===== src/rtl/merge_pkg.sv =====
// Shared definitions for the two-run merge layer: FSM state encoding and
// merge-direction constants.
package merge_pkg;

  typedef enum logic [1:0] {
    ST_IDLE  = 2'd0,
    ST_MERGE = 2'd1,
    ST_DONE  = 2'd2
  } merge_state_t;

  localparam logic ORDER_ASC  = 1'b0;
  localparam logic ORDER_DESC = 1'b1;

endpackage


===== src/rtl/merge_compare.sv =====
// Head-of-run selector: decides whether the next merged element comes from
// run B. An exhausted run never wins, and ties always go to A so the merge is stable.
module merge_compare
  import merge_pkg::*;
#(
  parameter int DATA_WIDTH = 8
) (
  input  logic [DATA_WIDTH-1:0] a,
  input  logic [DATA_WIDTH-1:0] b,
  input  logic                  order,
  input  logic                  a_done,
  input  logic                  b_done,
  output logic                  pick_b
);

  always_comb begin
    pick_b = 1'b0;
    if (b_done) begin
      pick_b = 1'b0;
    end else if (a_done) begin
      pick_b = 1'b1;
    end else if (order == ORDER_DESC) begin
      pick_b = (a < b);
    end else begin
      pick_b = (a > b);
    end
  end

endmodule


===== src/rtl/merge_layer_n.sv =====
// Merges two sorted runs of RUN_LEN elements into one 2*RUN_LEN stream with
// valid/ready handshake. Runs are captured on start, then drained one element per transfer.
module merge_layer_n
  import merge_pkg::*;
#(
  parameter int DATA_WIDTH = 8,
  parameter int RUN_LEN    = 4
) (
  input  logic                          clk,
  input  logic                          rst,
  input  logic                          start,
  input  logic                          order,
  input  logic [RUN_LEN*DATA_WIDTH-1:0] run_a,
  input  logic [RUN_LEN*DATA_WIDTH-1:0] run_b,
  output logic                          busy,
  output logic                          out_valid,
  input  logic                          out_ready,
  output logic [DATA_WIDTH-1:0]         out_data,
  output logic                          out_src,
  output logic                          out_last,
  output logic                          done
);

  localparam int PTR_W = $clog2(RUN_LEN + 1);
  localparam logic [PTR_W-1:0] RUN_END  = PTR_W'(RUN_LEN);
  localparam logic [PTR_W:0]   LAST_SUM = (PTR_W + 1)'(2 * RUN_LEN - 1);

  merge_state_t          state;
  logic                  order_q;
  logic [PTR_W-1:0]      ptr_a;
  logic [PTR_W-1:0]      ptr_b;
  logic [DATA_WIDTH-1:0] buf_a [RUN_LEN];
  logic [DATA_WIDTH-1:0] buf_b [RUN_LEN];

  logic [DATA_WIDTH-1:0] head_a;
  logic [DATA_WIDTH-1:0] head_b;
  logic                  a_done;
  logic                  b_done;
  logic                  pick_b;
  logic                  merging;
  logic                  is_last;
  logic                  xfer;
  logic [PTR_W:0]        ptr_sum;

  // Exhausted pointers (== RUN_LEN) match no slot and read as zero.
  always_comb begin
    head_a = '0;
    head_b = '0;
    for (int i = 0; i < RUN_LEN; i++) begin
      if (ptr_a == PTR_W'(i)) head_a = buf_a[i];
      if (ptr_b == PTR_W'(i)) head_b = buf_b[i];
    end
  end

  assign a_done  = (ptr_a == RUN_END);
  assign b_done  = (ptr_b == RUN_END);
  assign merging = (state == ST_MERGE);
  assign ptr_sum = {1'b0, ptr_a} + {1'b0, ptr_b};
  assign is_last = merging && (ptr_sum == LAST_SUM);
  assign xfer    = merging && out_ready;

  merge_compare #(
    .DATA_WIDTH(DATA_WIDTH)
  ) u_compare (
    .a      (head_a),
    .b      (head_b),
    .order  (order_q),
    .a_done (a_done),
    .b_done (b_done),
    .pick_b (pick_b)
  );

  always_ff @(posedge clk) begin
    if (rst) begin
      state   <= ST_IDLE;
      order_q <= ORDER_ASC;
      ptr_a   <= '0;
      ptr_b   <= '0;
      for (int i = 0; i < RUN_LEN; i++) begin
        buf_a[i] <= '0;
        buf_b[i] <= '0;
      end
    end else begin
      case (state)
        ST_IDLE: begin
          if (start) begin
            order_q <= order;
            ptr_a   <= '0;
            ptr_b   <= '0;
            for (int i = 0; i < RUN_LEN; i++) begin
              buf_a[i] <= run_a[i*DATA_WIDTH +: DATA_WIDTH];
              buf_b[i] <= run_b[i*DATA_WIDTH +: DATA_WIDTH];
            end
            state <= ST_MERGE;
          end
        end
        ST_MERGE: begin
          if (xfer) begin
            if (pick_b) ptr_b <= ptr_b + PTR_W'(1);
            else        ptr_a <= ptr_a + PTR_W'(1);
            if (is_last) state <= ST_DONE;
          end
        end
        ST_DONE: state <= ST_IDLE;
        default: state <= ST_IDLE;
      endcase
    end
  end

  assign busy      = (state != ST_IDLE);
  assign done      = (state == ST_DONE);
  assign out_valid = merging;
  assign out_data  = merging ? (pick_b ? head_b : head_a) : '0;
  assign out_src   = merging && pick_b;
  assign out_last  = is_last;

endmodule


===== config.mk =====
export PLATFORM = asap7
export DESIGN_NAME = merge_layer_n
export DESIGN_NICKNAME = d
export VERILOG_FILES = /design/src/rtl/merge_pkg.sv /design/src/rtl/merge_compare.sv /design/src/rtl/merge_layer_n.sv
export SDC_FILE = /design/constraint.sdc
export NUM_CORES = 1
export LEC_CHECK = 0
export BUFFER_PORTS_ARGS = -buffer_cell BUFx3_ASAP7_75t_R
export CAP_MARGIN = 15
export CORE_UTILIZATION = 50
export CORNER = WC
export CTS_BUF_LIST = BUFx16f_ASAP7_75t_R
export CTS_CLUSTER_DIAMETER = 8
export CTS_CLUSTER_SIZE = 10
export DETAILED_ROUTE_END_ITERATION = 10
export PLACE_DENSITY = 0.77
export SLEW_MARGIN = 10
export SYNTH_ARGS = -nofsm -noshare
export SYNTH_HDL_FRONTEND = slang
export SYNTH_SLANG_ARGS = --single-unit

===== constraint.sdc =====
# times in ps, capacitances in fF
create_clock -name clk -period 755 [get_ports clk]
set_clock_uncertainty 20 [all_clocks]
set_input_delay 113.25 -clock clk [delete_from_list [all_inputs] [get_ports clk]]
set_output_delay 113.25 -clock clk [all_outputs]
set_load 0.5 [all_outputs]

==> results by group, run 1 <==
Global route
  – Most used routing layer: M2
  – GRT overflow: 0
  – Largest net degree at the start of global routing: 66
  – First-pass GRT wire length: 1.91 mm
  – Tot GR Track Use: 9.16%
  – Vias in the first global route: 4149
  – M3 Usage GRT: 16.6%
  – M2 usage: 21.3%
  – M4 Track Usage GR: 2.94%

Min path
  – Hold Crit Start: run_b[19]
  – Hold Path Depth: 2
  – Min-delay worst type: in -> reg

Critical path
  – Slowest CP cell: DFFHQNx1
  – RR Startpoint: ptr_a[0]$_SDFFE_PP0P_
  – CP top delay family: simple AND/OR/NAND/NOR gates
  – Setup Crit Path Kind: reg -> out
  – Worst EP required: 622 ps
  – CP Buf/Inv Count: 3
  – Crit path from: ptr_a[0]$_SDFFE_PP0P_
  – Crit. path cell count: 12
  – Crit path capture type: output pin
  – Cell Chain, Critical Path: BUFx3 > OR4x1 > OA211x2 > XOR2x2 > AND4x2 > AND5x2 > OA33x2 > AND3x4 > BUFx6f > NAND2x1 > OA211x2 > BUFx3
  – CP arrival: 714 ps
  – Worst path max stage delay: 108 ps
  – Max FO, Critical Path: 6
  – Reg2reg path depth: 12
  – Crit start category: flip-flop

Clock tree
  – Clock sinks: 73
  – CTS Buf Count: 9
  – Hold-fix buffer count after cts: 0
  – Root Driver: BUFx16f
  – Clock latency on the worst-skew pair: 71 ps
  – CTS tree: built
  – Longest Clk Path Bufs: 2
  – CTS H-tree lvls: 3
  – Clock transition at path regs: about 16 ps

Die
  – Chip Height: around 13 um
  – I/O pins: 82
  – DIE AREA: 160 um^2
  – Core Rows: 39
  – Die Width: 12.7 um
  – Starting Density: 50.8%
  – Core area: 112 um^2

Logic synthesis
  – Post-Syn Instances: 426
  – XOR/XNOR Fraction of Synth Area: under 10%
  – Post-synthesis compound-gate area fraction: 30.5%
  – Syn Nets: 495
  – Largest family of logic cells by synthesized area: compound AO/OA/AOI/OAI gates
  – Post-synth top flop: DFFHQNx1
  – Yosys reg bits: 73
  – Adder-cell share of the synthesized area: 0.231%
  – Asr flop ratio synth: 0%
  – Simple-gate portion of the synthesized area: 14.9%
  – Register area share after synthesis: between 30% and 40%
  – Syn_area_per_cell: about 0.13 um^2
  – Mapped Area: between 50 and 60 um^2
  – Warnings, synthesis: 1
  – Distinct cell type count after synthesis: 41

Finish
  – NumNets Final: 601
  – Core Util, Final: 63.2%
  – N_diodes: 0
  – Layout cell share with drive strength beyond 1: between 40% and 50%
  – Area growth from synthesis to layout: 24.4%
  – Finished Cell Area: 70.7 um^2

Timing
  – Worst hold slack: between 50 and 60 ps
  – Max Clk Rate: 1180 MHz
  – Slew @ Worst Pin: about 260 ps
  – Max-slew violations: 0
  – Fin crit period: 848 ps
  – Tcrit/Tclk final: 112%
  – Worst setup margin: -92.6 ps
  – Final Hold Vio Count: 0
  – Max_slew headroom: 17.9%
  – RSZ-0062 raised after global routing: yes
  – Setup Viol. Count Final: 9
  – Final setup TNS: -805 ps

Detailed routing
  – Vias/cell: 6.87
  – Routed Antenna Nets: 0
  – WL/cell: approximately 2.0 um
  – DRC violations left: 0
  – Via Count: 4227
  – 1st-iter DRT viols: 82
  – DRT Pass-1 Iters: 4
  – Drt total wl: 1.20 mm

Power and ir drop
  – Pwr Total: 0.000289 W
  – Leakage power: 909 nW
  – Pwr Density: between 4000 and 5000 nW/um^2
  – Worst VDD drop: 0.00198 V

Placed design
  – DP Area: approximately 66 um^2
  – Routability Congestion: 0.582
  – Final HPWL DP: 912 um
  – Port bufs: 81

Run status
  – Failing checks: negative setup slack
  – Run status: finished, violations left

Job
  – Total of max-cap violations: 0
-- power breakdown --
part / total, W / internal, W / switching, W
registers: 0.000102 / 0.0000986 / 0.00000362
logic: 0.0000684 / 0.0000380 / 0.0000298
clock network: 0.000118 / 0.0000791 / 0.0000390
total: 0.000289 / 0.000216 / 0.0000724
-- what timing repair did --
action                                 4_1_cts  5_1_grt
gates resized for setup                      4       10
gates cloned                                 2        0
setup buffers                                4        0
endpoints found under the hold margin        0        0
pin swaps                                    0        6
setup endpoints to repair                    9       10
-- sequential cells by signal (all words and copies together), names as in the netlist --
| register | count |
|---|---|
| buf_b | 32 |
| ptr_a | 3 |
| ptr_b | 3 |
| buf_a | 32 |
| state | 2 |
| order_q | 1 |
-- cells by family (layout without fill, tap and decap cells) --
| group | after synthesis | after routing |
|---|---|---|
| adder cells (fa/ha/maj) | 1 | 1 |
| XOR/XNOR | 13 | 13 |
| buffers and inverters | 118 | 229 |
| AO/OA/AOI/OAI | 133 | 133 |
| AND/OR/NAND/NOR | 88 | 88 |
| flip-flops | 73 | 73 |
-- metal layers --
metal  vias up  wire, um
M2        2217       478
M6           0         0
M3         261       541
M1        1687         -
M7           -         0
M4          62       116
M5           0        66
-- area by class of cell --
cell class                 instances  area (um^2)
inverter                          77         3.41
tap                               78         2.27
fill                             559         41.3
multi-input combinational        235         28.3
clock inverter                     5        0.306
timing repair buffer             136         11.6
clock buffer                      11         3.53
sequential                        73         21.3
-- path summary, 6_finish.rpt --
check / end / slack (ps)
max: out_data[0] / -93
min: buf_b[2][3]$_SDFFCE_PN0P_ / 53
max reg2reg: ptr_a[1]$_SDFFE_PP0P_ / 14
min reg2reg: buf_a[2][7]$_SDFFCE_PN0P_ / 79
-- metrics by stage --
step | setup slack (ps) | instances
6_report | -92.6 | 615
5_1_grt | -106 | 615
3_5_place_dp | -34.8 | 593
4_1_cts | -87.5 | 615
3_3_place_gp | -24.4 | 593
2_1_floorplan | -29.4 | 426
-- cells in the mapped netlist, types with 3 or more instances --
cell,instances,share of area (%)
INVx1,75,5.8
DFFHQNx1,73,37
AO22x1,65,15
OA211x2,26,5.3
BUFx2,25,3.2
NAND2x1,20,3.1
OR4x1,16,2.9
AND3x1,13,2.0
BUFx6f,12,3.1
NOR2x1,11,1.7
AND2x2,10,1.5
XOR2x2,10,2.8
AO21x1,9,1.4
OA22x2,9,2.3
OA31x2,5,1.9
OR3x1,5,0.77
OAI22x1,4,1.0
AND4x1,3,0.54
AOI21x1,3,0.62
OA21x2,3,0.54
OAI21x1,3,0.62
OR2x2,3,0.46
-- cell usage in the layout, fill, tap and decap left out, types with 9 or more instances in the layout --
| cell type | count |
|---|---|
| NAND2x1 | 19 |
| BUFx16f | 11 |
| AND2x2 | 10 |
| XOR2x2 | 10 |
| AO22x1 | 65 |
| DFFHQNx1 | 73 |
| AND3x1 | 12 |
| BUFx3 | 93 |
| BUFx2 | 38 |
| AO21x1 | 9 |
| NOR2x1 | 11 |
| OA211x2 | 26 |
| OA22x2 | 9 |
| OR4x1 | 16 |
| INVx1 | 74 |
(Power assumes the default switching activity.)
==> run 2: changes to the inputs <==
--- a/config.mk
+++ b/config.mk
@@ -7,6 +7,7 @@
 export LEC_CHECK = 0
 export BUFFER_PORTS_ARGS = -buffer_cell BUFx3_ASAP7_75t_R
 export CAP_MARGIN = 15
+export CORE_ASPECT_RATIO = 0.5
 export CORE_UTILIZATION = 50
 export CORNER = WC
 export CTS_BUF_LIST = BUFx16f_ASAP7_75t_R
@@ -17,4 +18,6 @@
 export SLEW_MARGIN = 10
 export SYNTH_ARGS = -nofsm -noshare
 export SYNTH_HDL_FRONTEND = slang
+export SYNTH_HIERARCHICAL = 1
+export SYNTH_MINIMUM_KEEP_SIZE = 0
 export SYNTH_SLANG_ARGS = --single-unit
==> results by group, run 2 <==
Timing
  – Setup Viol. Count Final: 11
  – RSZ-0062 raised after global routing: yes
  – Final setup TNS: -850 ps
  – Max-slew violations: 0
  – Worst setup margin: -97.7 ps
  – Final Hold Vio Count: 0
  – Tcrit/Tclk final: 113%
  – Slew @ Worst Pin: ~170 ps
  – Max_slew headroom: 45.6%
  – Fin crit period: about 850 ps
  – Max Clk Rate: 1170 MHz

Logic synthesis
  – Asr flop ratio synth: 0%
  – Simple-gate portion of the synthesized area: 12.7%
  – Dominant cells by area after synthesis: DFFHQNx1 39%, AO22x1 16%, INVx1 6.7%, OA31x2 4.4%, AND3x1 3.8%
  – Mapped Area: 54.6 um^2
  – Post-synth top cells: 84 x INVx1, 73 x DFFHQNx1, 66 x AO22x1
  – Largest family of logic cells by synthesized area: compound AO/OA/AOI/OAI gates
  – Post-synthesis compound-gate area fraction: 33.5%
  – Cell with the most instances after synthesis: INVx1
  – Share of the synthesized area in the top cell type: 39.0%
  – Post-synth top flop: DFFHQNx1
  – Register area share after synthesis: 39.0%
  – Distinct cell type count after synthesis: 30
  – Yosys top cell by area: DFFHQNx1
  – Adder-cell share of the synthesized area: 0%
  – Warnings, synthesis: 33
  – XOR/XNOR Fraction of Synth Area: 3.39%
  – Post-Syn Instances: 415
  – Syn_area_per_cell: 0.132 um^2
  – Syn Nets: 484
  – Yosys reg bits: 73

Placed design
  – Final HPWL DP: between 800 and 900 um
  – Port bufs: 81
  – Placed insts: 557
  – Routability Congestion: 0.601

Clock tree
  – CTS tree: built
  – Clock transition at path regs: 16 ps
  – CTS Buf Count: 9
  – Hold-fix buffer count after cts: 0
  – Longest Clk Path Bufs: 2
  – Root Driver: BUFx16f
  – Clock sinks: 73
  – Clock latency on the worst-skew pair: 66 ps
  – CTS H-tree lvls: 3

Detailed routing
  – M3 WL: 487 um
  – Drt total wl: 1.14 mm
  – WL M4: 112 um
  – 1st-iter DRT viols: around 110
  – WL M2: ~480 um
  – Routed Antenna Nets: 0
  – DRC violations left: 0
  – DRT Pass-1 Iters: 4
  – WL/cell: 1.96 um
  – Via Count: around 4100
  – Vias/cell: 7.07

Power and ir drop
  – Clock share of power: between 30% and 40%
  – Psw: 0.0000695 W
  – Pwr Total: 0.000270 W
  – Pwr Density: 3910 nW/um^2
  – Int Power: 0.000199 W
  – Worst VDD drop: 0.00206 V
  – Switching part of the total: 25.8%
  – Leakage power: 912 nW
  – Seq pwr share: 37.6%
  – Combinational cell fraction of total power: a little under a quarter

Global route
  – Tot GR Track Use: around 8.9%
  – Vias in the first global route: 3862
  – First-pass GRT wire length: about 1.8 mm
  – GRT overflow: 0
  – Largest net degree at the start of global routing: 66

Critical path
  – Worst EP required: between 600 and 700 ps
  – Max FO, Critical Path: 8
  – Crit start category: flip-flop
  – Worst path max stage delay: ~100 ps
  – Slowest CP cell: DFFHQNx1
  – Setup Crit Path Kind: reg -> out
  – CP arrival: 719 ps
  – Crit path capture type: output pin
  – Cell Chain, Critical Path: INVx1 > OA211x2 > OA21x2 > XNOR2x1 > AND4x1 > OA211x2 > AO211x2 > AO21x1 > AO221x1 > INVx1 > AND3x4 > AO22x2 > BUFx3

Run status
  – Failing checks: negative setup slack
  – Run status: finished, violations left

Finish
  – Most frequent cells in the layout: 96 x BUFx3, 82 x INVx1, 73 x DFFHQNx1
  – NumNets Final: 591
  – Layout cell share with drive strength beyond 1: about 41%
  – Top flop regs: buf_a: 32 flops, buf_b: 32 flops
  – Area growth from synthesis to layout: 26.2%
  – N_diodes: 0
  – Commonest non-fill, non-tap cell in the layout: BUFx3
  – Layout fillers: 554
  – Non-filler cells in the finished layout: 581

Die
  – DIE AREA: 158 um^2
  – Chip Height: 9.39 um
  – Starting Density: 50.8%
  – I/O pins: 82
  – Die Width: between 15 and 20 um
  – Core Rows: 27
  – Core area: about 110 um^2

Min path
  – Min-delay worst type: in -> reg

Job
  – Total of max-cap violations: 0
==> run 2: changes by cell type after synthesis, moves of 6 or more <==
cell     delta
AND3x1     +11
OA31x2      +6
OR4x1      -15
OA22x2      -9
OA211x2    -10
BUFx6f     -11
AO22x2      +7
XOR2x2      -7
INVx1       +9
==> run 2: timing repair <==
item,4_1_cts,5_1_grt
setup buffers,4,2
gates resized for setup,7,8
gates cloned,1,1
endpoints found under the setup margin,12,15
pin swaps,4,15
==> run 2: path summary, 6_finish.rpt <==
check | start | endpoint | slack (ps) | cells after the start
setup / recovery | ptr_b[0]$_SDFFE_PP0P_ | out_data[7] | -98 | 13
hold / removal | run_a[11] | buf_a[1][3]$_SDFFCE_PN0P_ | 58 | 2
setup reg to reg | ptr_b[0]$_SDFFE_PP0P_ | ptr_a[0]$_SDFFE_PP0P_ | -10 | 14
hold reg to reg | buf_a[2][2]$_SDFFCE_PN0P_ | buf_a[2][2]$_SDFFCE_PN0P_ | 79 | 2
==> run 2: routing by layer <==
layer	up-vias	global-route usage, %	part of all wire, %
M1	1639	-	-
M2	2162	21.4	42
M3	246	15.5	43
M4	63	3.10	9.8
M5	0	3.65	5.5
M6	0	0	0
M7	-	0	0
==> run 2: final cells by class <==
cell class	count	area (um^2)	share of cell area, %
Tap cell	54	1.57	2.28
Clock inverter	7	0.554	0.804
Sequential cell	73	21.3	30.9
Multi-Input combinational cell	225	27.4	39.7
Timing Repair Buffer	128	11.5	16.7
Inverter	85	3.79	5.50
Clock buffer	9	2.89	4.19
==> run 2: power by group through the flow <==
stage / logic (W) / clock network, W / registers, W
2_1_floorplan: 0.0000408 / 0 / 0.000103
4_1_cts: 0.0000601 / 0.000108 / 0.000102
3_3_place_gp: 0.0000569 / 0 / 0.000104
6_report: 0.0000609 / 0.000107 / 0.000102
3_5_place_dp: 0.0000575 / 0 / 0.000104
5_1_grt: 0.0000635 / 0.000112 / 0.000102
==> run 2: stage by stage <==
step | setup WS, ps | hold slack (ps) | instance area, um^2 | util [%]
after floorplan | 2.29 | 75.3 | 54.9 | -
after global placement | -19.1 | 77.5 | 64.2 | 59.8
after detailed placement | -32.9 | 77.7 | 64.2 | 59.8
after CTS | -93.9 | 55.4 | 68.2 | 63.5
after global routing | -113 | 52.9 | 68.9 | 64.1
final | -97.7 | 57.5 | 68.9 | 64.1
==> run 2: kinds of logic after synthesis <==
kind of cell    after synthesis
compound gates              137
buf+inv                     117
xor+xnor                     11
simple gates                 77
flops                        73
==> run 2: worst max-delay path: cells and delay by family, from the launching register on <==
| family | cells | cell delay, ps |
|---|---|---|
| AO/OA/AOI/OAI | 7 | 341 |
| flip-flops | 1 | 104 |
| buffers and inverters | 3 | 92 |
| AND/OR/NAND/NOR | 2 | 82 |
| XOR/XNOR | 1 | 33 |
==> run 3: changes to the inputs <==
--- a/config.mk
+++ b/config.mk
@@ -7,7 +7,6 @@
 export LEC_CHECK = 0
 export BUFFER_PORTS_ARGS = -buffer_cell BUFx3_ASAP7_75t_R
 export CAP_MARGIN = 15
-export CORE_ASPECT_RATIO = 0.5
 export CORE_UTILIZATION = 50
 export CORNER = WC
 export CTS_BUF_LIST = BUFx16f_ASAP7_75t_R
==> results by group, run 3 (same netlist as run 2, synthesis figures left out) <==
Detailed routing
  – Drt total wl: 1.17 mm
  – DRT Pass-1 Iters: 3
  – WL/cell: 1.92 um
  – WL M2: roughly 480 um
  – WL M4: 112 um
  – Vias/cell: roughly 6.9
  – Routed Antenna Nets: 0
  – M3 WL: 514 um
  – 1st-iter DRT viols: approximately 110
  – DRC violations left: 0
  – Via Count: 4196

Timing
  – Max-slew violations: 0
  – Worst setup margin: -109 ps
  – Max_slew headroom: about half
  – Final Hold Vio Count: 0
  – RSZ-0062 raised after global routing: yes
  – Fin crit period: between 800 and 900 ps
  – Setup Viol. Count Final: 14
  – Worst hold slack: 57.1 ps
  – Max Clk Rate: 1160 MHz
  – Slew @ Worst Pin: 159 ps
  – Tcrit/Tclk final: 114%

Finish
  – Top flop regs: buf_a: 32 flops, buf_b: 32 flops
  – Area growth from synthesis to layout: 29.0%
  – Most frequent cells in the layout: 87 x BUFx3, 80 x INVx1, 70 x DFFHQNx1
  – Commonest non-fill, non-tap cell in the layout: BUFx3
  – Finished Cell Area: slightly above 70 um^2
  – NumNets Final: 596
  – Non-filler cells in the finished layout: just over 600
  – Layout cell share with drive strength beyond 1: 42.5%
  – N_diodes: 0

Min path
  – Hold Path Depth: 2
  – Hold Crit Start: run_a[6]
  – Min-delay worst type: in -> reg
  – Worst hold path endpoint: buf_a[0][6]$_SDFFCE_PN0P_

Critical path
  – Worst EP required: 622 ps
  – Crit start category: flip-flop
  – Max FO, Critical Path: 8
  – CP arrival: 730 ps
  – Register-to-Register Setup Slack: -53 ps
  – RR Startpoint: ptr_b[0]$_SDFFE_PP0P_
  – Setup Crit Path Kind: reg -> out
  – Reg2reg path depth: 16
  – R2r endpoint: ptr_a[0]$_SDFFE_PP0P_
  – Crit path capture type: output pin

Clock tree
  – Hold-fix buffer count after cts: 0
  – CTS tree: built
  – CTS Buf Count: 9
  – Root Driver: BUFx16f
  – Longest Clk Path Bufs: 2
  – Clock latency on the worst-skew pair: 66 ps
  – Clock sinks: 73
  – CTS H-tree lvls: 3
  – Clock transition at path regs: 16 ps

Power and ir drop
  – Leakage power: 930 nW
  – Worst VDD drop: 0.00172 V
  – Pwr Density: approximately 4000 nW/um^2

Placed design
  – Pre-CTS WS: -46.2 ps
  – DP Area: 64.8 um^2
  – Routability Congestion: 0.599
  – Final HPWL DP: 845 um
  – Placed insts: 579
  – Port bufs: 81

Global route
  – First-pass GRT wire length: 1.85 mm
  – Vias in the first global route: 3990
  – Tot GR Track Use: 9.39%
  – Largest net degree at the start of global routing: 66
  – GRT overflow: 0

Die
  – Starting Density: about half
  – DIE AREA: 155 um^2
  – Core Rows: 38
  – Die Width: between 10 and 15 um
  – Chip Height: between 10 and 15 um
  – I/O pins: 82
  – Core area: 107 um^2

Run status
  – Failing checks: negative setup slack
  – Run status: finished, violations left

Job
  – Total of max-cap violations: 0
==> run 3: cell count changes in the layout (fill, tap and decap cells not counted), sizes merged <==
| cell | delta |
|---|---|
| BUF | +6 |
| INV | -1 |
==> run 3: through the flow <==
step           util [%]  setup TNS (ps)  power [W]
2_1_floorplan         -               0   0.000144
3_3_place_gp       60.6            -334   0.000160
3_5_place_dp       60.6            -444   0.000161
4_1_cts            64.7           -1079   0.000277
5_1_grt            65.9           -1362   0.000286
6_report           65.9           -1110   0.000279
==> run 3: worst max-delay path by stage <==
stage,startpoint,end,slack (ps),depth (start not counted)
after floorplan,ptr_b[1]$_SDFFE_PP0P_,out_data[7],2,13
after global placement,ptr_b[0]$_SDFFE_PP0P_,out_data[3],-37,13
after detailed placement,ptr_b[0]$_SDFFE_PP0P_,out_data[3],-46,13
after CTS,ptr_b[0]$_SDFFE_PP0P_,out_data[4],-107,14
after global routing,ptr_b[0]$_SDFFE_PP0P_,out_data[4],-127,14
final,ptr_b[0]$_SDFFE_PP0P_,out_data[4],-109,14
==> run 3: worst max-delay path, cell delays in order, from the launching register on <==
cell and delay [ps]:
DFFHQNx2 122, BUFx6f 44, NAND2x2 31, OAI22x1 28, OA31x2 49, XNOR2x1 35
AND4x1 33, OA211x2 56, AO211x2 40, AO21x1 34, AO221x1 53, INVx1 21
AND3x4 52, AO22x2 40, BUFx3 25
==> run 3: layout make-up <==
type,count,area [um^2]
inverter,85,3.81
tap,76,2.22
multi-input combinational,225,27.4
timing repair buffer,133,12.0
clock buffer,10,3.21
clock inverter,6,0.481
fill,534,36.5
sequential,73,21.3
==> run 3: timing repair <==
| action | in CTS | in global routing |
|---|---|---|
| endpoints found under the setup margin | 12 | 15 |
| pin swaps | 22 | 6 |
| gates resized for setup | 11 | 7 |
| setup buffers | 4 | 3 |
| endpoints found under the hold margin | 0 | 0 |
| cloned | 2 | 0 |
==> run 3: power by group <==
group	switching [W]	internal [W]
registers	0.00000361	0.0000982
logic	0.0000262	0.0000353
clock network	0.0000406	0.0000737
==> run 3: routing by layer <==
metal | global-route usage [%] | part of all wire (%)
M2 | 22.8 | 41
M6 | 0 | 0
M5 | 3.62 | 5.0
M7 | 0 | 0
M4 | 2.92 | 9.6
M3 | 16.9 | 44
